### src/rtl/ldst_issue_queue.sv
// In-order load/store issue queue feeding the memory access unit.
// Ports: dispatch_* in (valid/ready), wb_* wakeup bus, issue_* out, count_o.
module ldst_issue_queue #(
   parameter int ENTRY_NUM = 4,
   parameter int DATA_LEN  = 32,
   parameter int TAG_LEN   = 6
) (
   input  logic                         clk_i,
   input  logic                         reset_i,
   input  logic                         kill_i,
   input  logic                         dispatch_valid_i,
   output logic                         dispatch_ready_o,
   input  logic [DATA_LEN-1:0]          dispatch_src1_i,
   input  logic                         dispatch_src1_rdy_i,
   input  logic [DATA_LEN-1:0]          dispatch_src2_i,
   input  logic                         dispatch_src2_rdy_i,
   input  logic [DATA_LEN-1:0]          dispatch_imm_i,
   input  logic                         dispatch_if_write_rrf_i,
   input  logic [TAG_LEN-1:0]           dispatch_rrf_tag_i,
   input  logic                         wb_valid_i,
   input  logic [TAG_LEN-1:0]           wb_tag_i,
   input  logic [DATA_LEN-1:0]          wb_data_i,
   input  logic                         issue_stall_i,
   output logic                         issue_o,
   output logic [DATA_LEN-1:0]          src1_o,
   output logic [DATA_LEN-1:0]          src2_o,
   output logic [DATA_LEN-1:0]          imm_o,
   output logic                         if_write_rrf_o,
   output logic [TAG_LEN-1:0]           rrf_tag_o,
   output logic [$clog2(ENTRY_NUM):0]   count_o
);

   localparam int PTR_W = $clog2(ENTRY_NUM);
   localparam int CNT_W = PTR_W + 1;

   logic [ENTRY_NUM-1:0] r_valid;
   logic [ENTRY_NUM-1:0] r_rdy1;
   logic [ENTRY_NUM-1:0] r_rdy2;
   logic [ENTRY_NUM-1:0] r_wr;
   logic [DATA_LEN-1:0]  r_src1 [ENTRY_NUM];
   logic [DATA_LEN-1:0]  r_src2 [ENTRY_NUM];
   logic [DATA_LEN-1:0]  r_imm  [ENTRY_NUM];
   logic [TAG_LEN-1:0]   r_tag  [ENTRY_NUM];
   logic [PTR_W-1:0]     r_head;
   logic [PTR_W-1:0]     r_tail;
   logic [CNT_W-1:0]     r_count;

   logic w_disp;
   logic w_cap1;
   logic w_cap2;
   logic w_head_rdy;

   // No bypass when full: readiness depends only on stored occupancy.
   assign dispatch_ready_o = (r_count != CNT_W'(ENTRY_NUM)) & ~kill_i;
   assign w_disp = dispatch_valid_i & dispatch_ready_o;

   // A source whose producer broadcasts in the dispatch cycle is captured now.
   assign w_cap1 = ~dispatch_src1_rdy_i & wb_valid_i &
                   (dispatch_src1_i[TAG_LEN-1:0] == wb_tag_i);
   assign w_cap2 = ~dispatch_src2_rdy_i & wb_valid_i &
                   (dispatch_src2_i[TAG_LEN-1:0] == wb_tag_i);

   assign w_head_rdy = r_valid[r_head] & r_rdy1[r_head] & r_rdy2[r_head];
   assign issue_o    = w_head_rdy & ~issue_stall_i & ~kill_i;

   assign src1_o         = r_src1[r_head];
   assign src2_o         = r_src2[r_head];
   assign imm_o          = r_imm[r_head];
   assign if_write_rrf_o = r_wr[r_head];
   assign rrf_tag_o      = r_tag[r_head];
   assign count_o        = r_count;

   always_ff @(posedge clk_i or posedge reset_i) begin
      if (reset_i) begin
         r_valid <= '0;
         r_rdy1  <= '0;
         r_rdy2  <= '0;
         r_wr    <= '0;
         for (int i = 0; i < ENTRY_NUM; i++) begin
            r_src1[i] <= '0;
            r_src2[i] <= '0;
            r_imm[i]  <= '0;
            r_tag[i]  <= '0;
         end
         r_head  <= '0;
         r_tail  <= '0;
         r_count <= '0;
      end else if (kill_i) begin
         r_valid <= '0;
         r_head  <= '0;
         r_tail  <= '0;
         r_count <= '0;
      end else begin
         // Wakeup of waiting sources from the writeback bus.
         for (int i = 0; i < ENTRY_NUM; i++) begin
            if (wb_valid_i && r_valid[i]) begin
               if (!r_rdy1[i] && r_src1[i][TAG_LEN-1:0] == wb_tag_i) begin
                  r_src1[i] <= wb_data_i;
                  r_rdy1[i] <= 1'b1;
               end
               if (!r_rdy2[i] && r_src2[i][TAG_LEN-1:0] == wb_tag_i) begin
                  r_src2[i] <= wb_data_i;
                  r_rdy2[i] <= 1'b1;
               end
            end
         end
         if (issue_o) begin
            r_valid[r_head] <= 1'b0;
            r_head          <= r_head + PTR_W'(1);
         end
         // The tail slot is always free here, so it never collides with wakeup.
         if (w_disp) begin
            r_valid[r_tail] <= 1'b1;
            r_src1[r_tail]  <= w_cap1 ? wb_data_i : dispatch_src1_i;
            r_rdy1[r_tail]  <= dispatch_src1_rdy_i | w_cap1;
            r_src2[r_tail]  <= w_cap2 ? wb_data_i : dispatch_src2_i;
            r_rdy2[r_tail]  <= dispatch_src2_rdy_i | w_cap2;
            r_imm[r_tail]   <= dispatch_imm_i;
            r_wr[r_tail]    <= dispatch_if_write_rrf_i;
            r_tag[r_tail]   <= dispatch_rrf_tag_i;
            r_tail          <= r_tail + PTR_W'(1);
         end
         unique case ({w_disp, issue_o})
            2'b10:   r_count <= r_count + CNT_W'(1);
            2'b01:   r_count <= r_count - CNT_W'(1);
            default: r_count <= r_count;
         endcase
      end
   end

endmodule

### config.mk
export PLATFORM = asap7
export DESIGN_NAME = ldst_issue_queue
export DESIGN_NICKNAME = d
export VERILOG_FILES = /design/src/rtl/ldst_issue_queue.sv
export SDC_FILE = /design/constraint.sdc
export NUM_CORES = 2
export LEC_CHECK = 0
export ABC_AREA = 1
export BUFFER_PORTS_ARGS = -buffer_cell BUFx3_ASAP7_75t_R
export CAP_MARGIN = 20
export CORE_UTILIZATION = 61
export CORNER = TC
export CTS_CLUSTER_DIAMETER = 5
export DETAILED_ROUTE_END_ITERATION = 7
export PLACE_DENSITY = 0.95
export SLEW_MARGIN = 15
export SYNTH_ARGS = -nofsm -noshare
export SYNTH_HDL_FRONTEND = slang
export SYNTH_SLANG_ARGS = --single-unit
### constraint.sdc
# times in ps, capacitances in fF
create_clock -name clk_i -period 1430 [get_ports clk_i]
set_input_delay 71.5 -clock clk_i [delete_from_list [all_inputs] [get_ports clk_i]]
set_output_delay 71.5 -clock clk_i [all_outputs]
set_load 2 [all_outputs]
==> impl_metrics.sql <==
INSERT INTO impl_metrics (metric_group, metric, value, unit) VALUES
('outcome', 'status', 'complete, no violations', ''),
('routing', 'routedLengthm2', '3220', 'um'),
('logic_synthesis', 'synthesis.instances', '3348', ''),
('floorplanning', 'die_span_in_x', '28.7', 'um'),
('clock_network', 'clock_sinks', '431', ''),
('clock_network', 'max-clock-path-buffers', '3', ''),
('global_routing', 'grt_remaining_overflow', '0', ''),
('floorplanning', 'placementRows', '98', ''),
('routing', 'drcViolationCount', '0', ''),
('placement', 'numPortBuffers', '256', ''),
('timing', 'whs', '3.64', 'ps'),
('routing', 'initial_detailed_routing_violation_count', '860', ''),
('floorplanning', 'top_level_ports', '257', ''),
('global_routing', 'first_global_vias', '30900', ''),
('job', 'maxCapViolCount', '0', ''),
('power', 'cell_internal_pwr', '1130', 'uW'),
('global_routing', 'global_route_wire_length_before_repair', '17700', 'um'),
('floorplanning', 'die_area', '822', 'um^2'),
('placement', 'gp_routability_congestion', '0.634', ''),
('clock_network', 'clkTransAtPathRegs', '11', 'ps'),
('logic_synthesis', 'syn-mean-instance-area', '0.130', 'um^2'),
('critical_path', 'worst_r2r_startpoint', 'r_tail[0]', ''),
('routing', 'dr_wl_m4', '2480', 'um'),
('clock_network', 'numCtsBuffers', '69', ''),
('timing', 'fin_crit', '634', 'ps'),
('logic_synthesis', 'synth.lib_cells_used.distinct', '38', ''),
('floorplanning', 'core_area', '704', 'um^2'),
('logic_synthesis', 'synthesis.area', '434', 'um^2'),
('clock_network', 'cts_root_buf', 'BUFx8', ''),
('clock_network', 'insertion_delay', '99', 'ps'),
('final_layout', 'layout.cell_area.non_filler', '500', 'um^2'),
('clock_network', 'cts_tree', 'built', ''),
('final_layout', 'final_util', '71.0', '%'),
('timing', 'max_clock_freq', '1580', 'MHz'),
('critical_path', 'start_kind', 'flip-flop', ''),
('clock_network', 'postCtsResizedCells', '0', ''),
('critical_path', 'ff2ff_path_depth', '8', ''),
('routing', 'routed_wirelength', '11900', 'um'),
('critical_path', 'worst_ep_arrival_time', '699', 'ps'),
('final_layout', 'syn_to_final_growth', '15.3', '%'),
('power', 'total_power', '1710', 'uW'),
('global_routing', 'grt_max_degree', '146', ''),
('power', 'share_comb_of_total_power', '30.1', '%'),
('logic_synthesis', 'post-synth-top-area-cell', 'DFFASRHQNx1', ''),
('timing', 'totalNegativeSetupSlack', '0', 'ps'),
('final_layout', 'final_layout_size_suffix_gt1_share', '17.0', '%'),
('critical_path', 'worst_setup_path_startpoint', 'r_tail[0]', ''),
('final_layout', 'n_antenna_cell', '0', ''),
('critical_path', 'critical_path_peak_fanout', '129', ''),
('critical_path', 'critical_path_type', 'reg2reg', ''),
('logic_synthesis', 'synth_flop_cell', 'DFFASRHQNx1', ''),
('logic_synthesis', 'yosys_synthesis_warning_count', '1', ''),
('routing', 'viasPerCell', '8.19', ''),
('timing', 'report.final.slew_viol_count', '0', ''),
('logic_synthesis', 'synth.most_common_cell', 'NOR2x1', ''),
('placement', 'post-dp-hpwl', '7410', 'um'),
('logic_synthesis', 'synth.area.top_cells', 'DFFASRHQNx1 (38%), AOI21x1 (11%), NOR2x1 (11%)', ''),
('logic_synthesis', 'synthArstFlopShare', '100', '%'),
('final_layout', 'fillers', '2969', ''),
('power', 'switching_share', '33.8', '%'),
('routing', 'post_drt_wl_per_cell', '2.80', 'um'),
('routing', 'm3_routed_wirelength', '5680', 'um'),
('logic_synthesis', 'postSynthRegisterBits', '431', ''),
('global_routing', 'gr-usage-all-layers', '16.9', '%'),
('final_layout', 'finish.net_count', '4083', ''),
('logic_synthesis', 'share_of_yosys_cell_area_claimed_by_the_top_area_cell_type', '37.7', '%'),
('min_path', 'hold_path_class', 'in2async', ''),
('critical_path', 'worst_ep_required_time', '1495', 'ps'),
('timing', 'rsz0062_at_grt', 'false', ''),
('power', 'total_leakage_power', '0.352', 'uW'),
('logic_synthesis', 'synth_commonest_cells', 'NOR2x1 (538), INVx1 (498), DFFASRHQNx1 (431)', '');
cells by family (layout without fill, tap and decap cells):
| family | Yosys count | after routing | synth area share [%] |
|---|---|---|---|
| xor gates and xnor gates | 50 | 50 | 1.85 |
| other | 1 | 431 | 0.0101 |
| AOI/OAI and AO/OA | 1199 | 1199 | 31.6 |
| buffers and inverters | 759 | 971 | 9.94 |
| and+or+nand+nor | 908 | 908 | 18.9 |
| DFF | 431 | 431 | 37.7 |
placed cells by master, fill, tap and decap left out, drive strengths merged:
cell / n
AND2: 142
AND3: 44
AND4: 40
AND5: 1
AO21: 260
AO22: 104
AO221: 104
AO32: 4
AOI21: 425
AOI211: 1
AOI22: 7
BUF: 422
CKINVDC: 9
DFFASRHQN: 431
INV: 540
NAND2: 110
NAND3: 3
NOR2: 539
NOR3: 18
OA21: 4
OA211: 1
OAI21: 286
OAI22: 3
OR2: 2
OR3: 6
OR4: 1
OR5: 2
TIEHI: 431
XNOR2: 18
XOR2: 32
power groups by stage:
stage	Combinational (uW)	Sequential, uW	Clock (uW)
floorplan	412	606	0
global placement	488	611	0
detailed placement	497	613	0
CTS	503	609	579
global route	535	618	594
finish	514	612	581
through the flow:
stage                     setup slack, ps  cells
after floorplan                       157   3778
after global placement                777   4066
after detailed placement              769   4066
after CTS                             801   4232
after global routing                  782   4236
final                                 796   4236
critical path, stage by stage, from the launching register on:
cell and delay (ps):
DFFASRHQNx1 81, NOR2x1 89, AND3x1 44, BUFx10 59, INVx4 97, BUFx3 95, AOI21x1 43, OAI21x1 19
OAI21x1 14
registers in the layout, summed over array words and instances, names as in the netlist:
register / count
r_valid: 4
r_imm: 128
r_src2: 128
r_tag: 24
count_o: 3
r_rdy2: 4
r_wr: 4
r_head: 2
r_src1: 128
r_rdy1: 4
r_tail: 2
worst max-delay path by stage:
stage,end,cells after the start
final,r_src2[66],8
after global routing,r_src2[66],9
after CTS,r_src2[66],9
after detailed placement,r_src2[64],10
after global placement,r_src2[64],10
after floorplan,count_o[0],1
cell type report:
| cell class | instances | area (um^2) | area share [%] |
|---|---|---|---|
| clock buffer | 84 | 23.6 | 4.71 |
| tie | 431 | 18.9 | 3.77 |
| tap | 246 | 7.17 | 1.43 |
| clock inverter | 43 | 6.82 | 1.36 |
| multi-input combinational | 2157 | 227 | 45.4 |
| timing repair buffer | 338 | 30.8 | 6.16 |
| inverter | 506 | 22.4 | 4.48 |
| sequential | 431 | 163 | 32.7 |
layer usage:
| metal | GRT usage [%] | share of wire (%) |
|---|---|---|
| M7 | 0 | 0 |
| M6 | 0 | 0.24 |
| M5 | 4.31 | 3.8 |
| M4 | 6.94 | 21 |
| M3 | 33.8 | 48 |
| M2 | 38.3 | 27 |
Power figures use the tool's default switching activity.
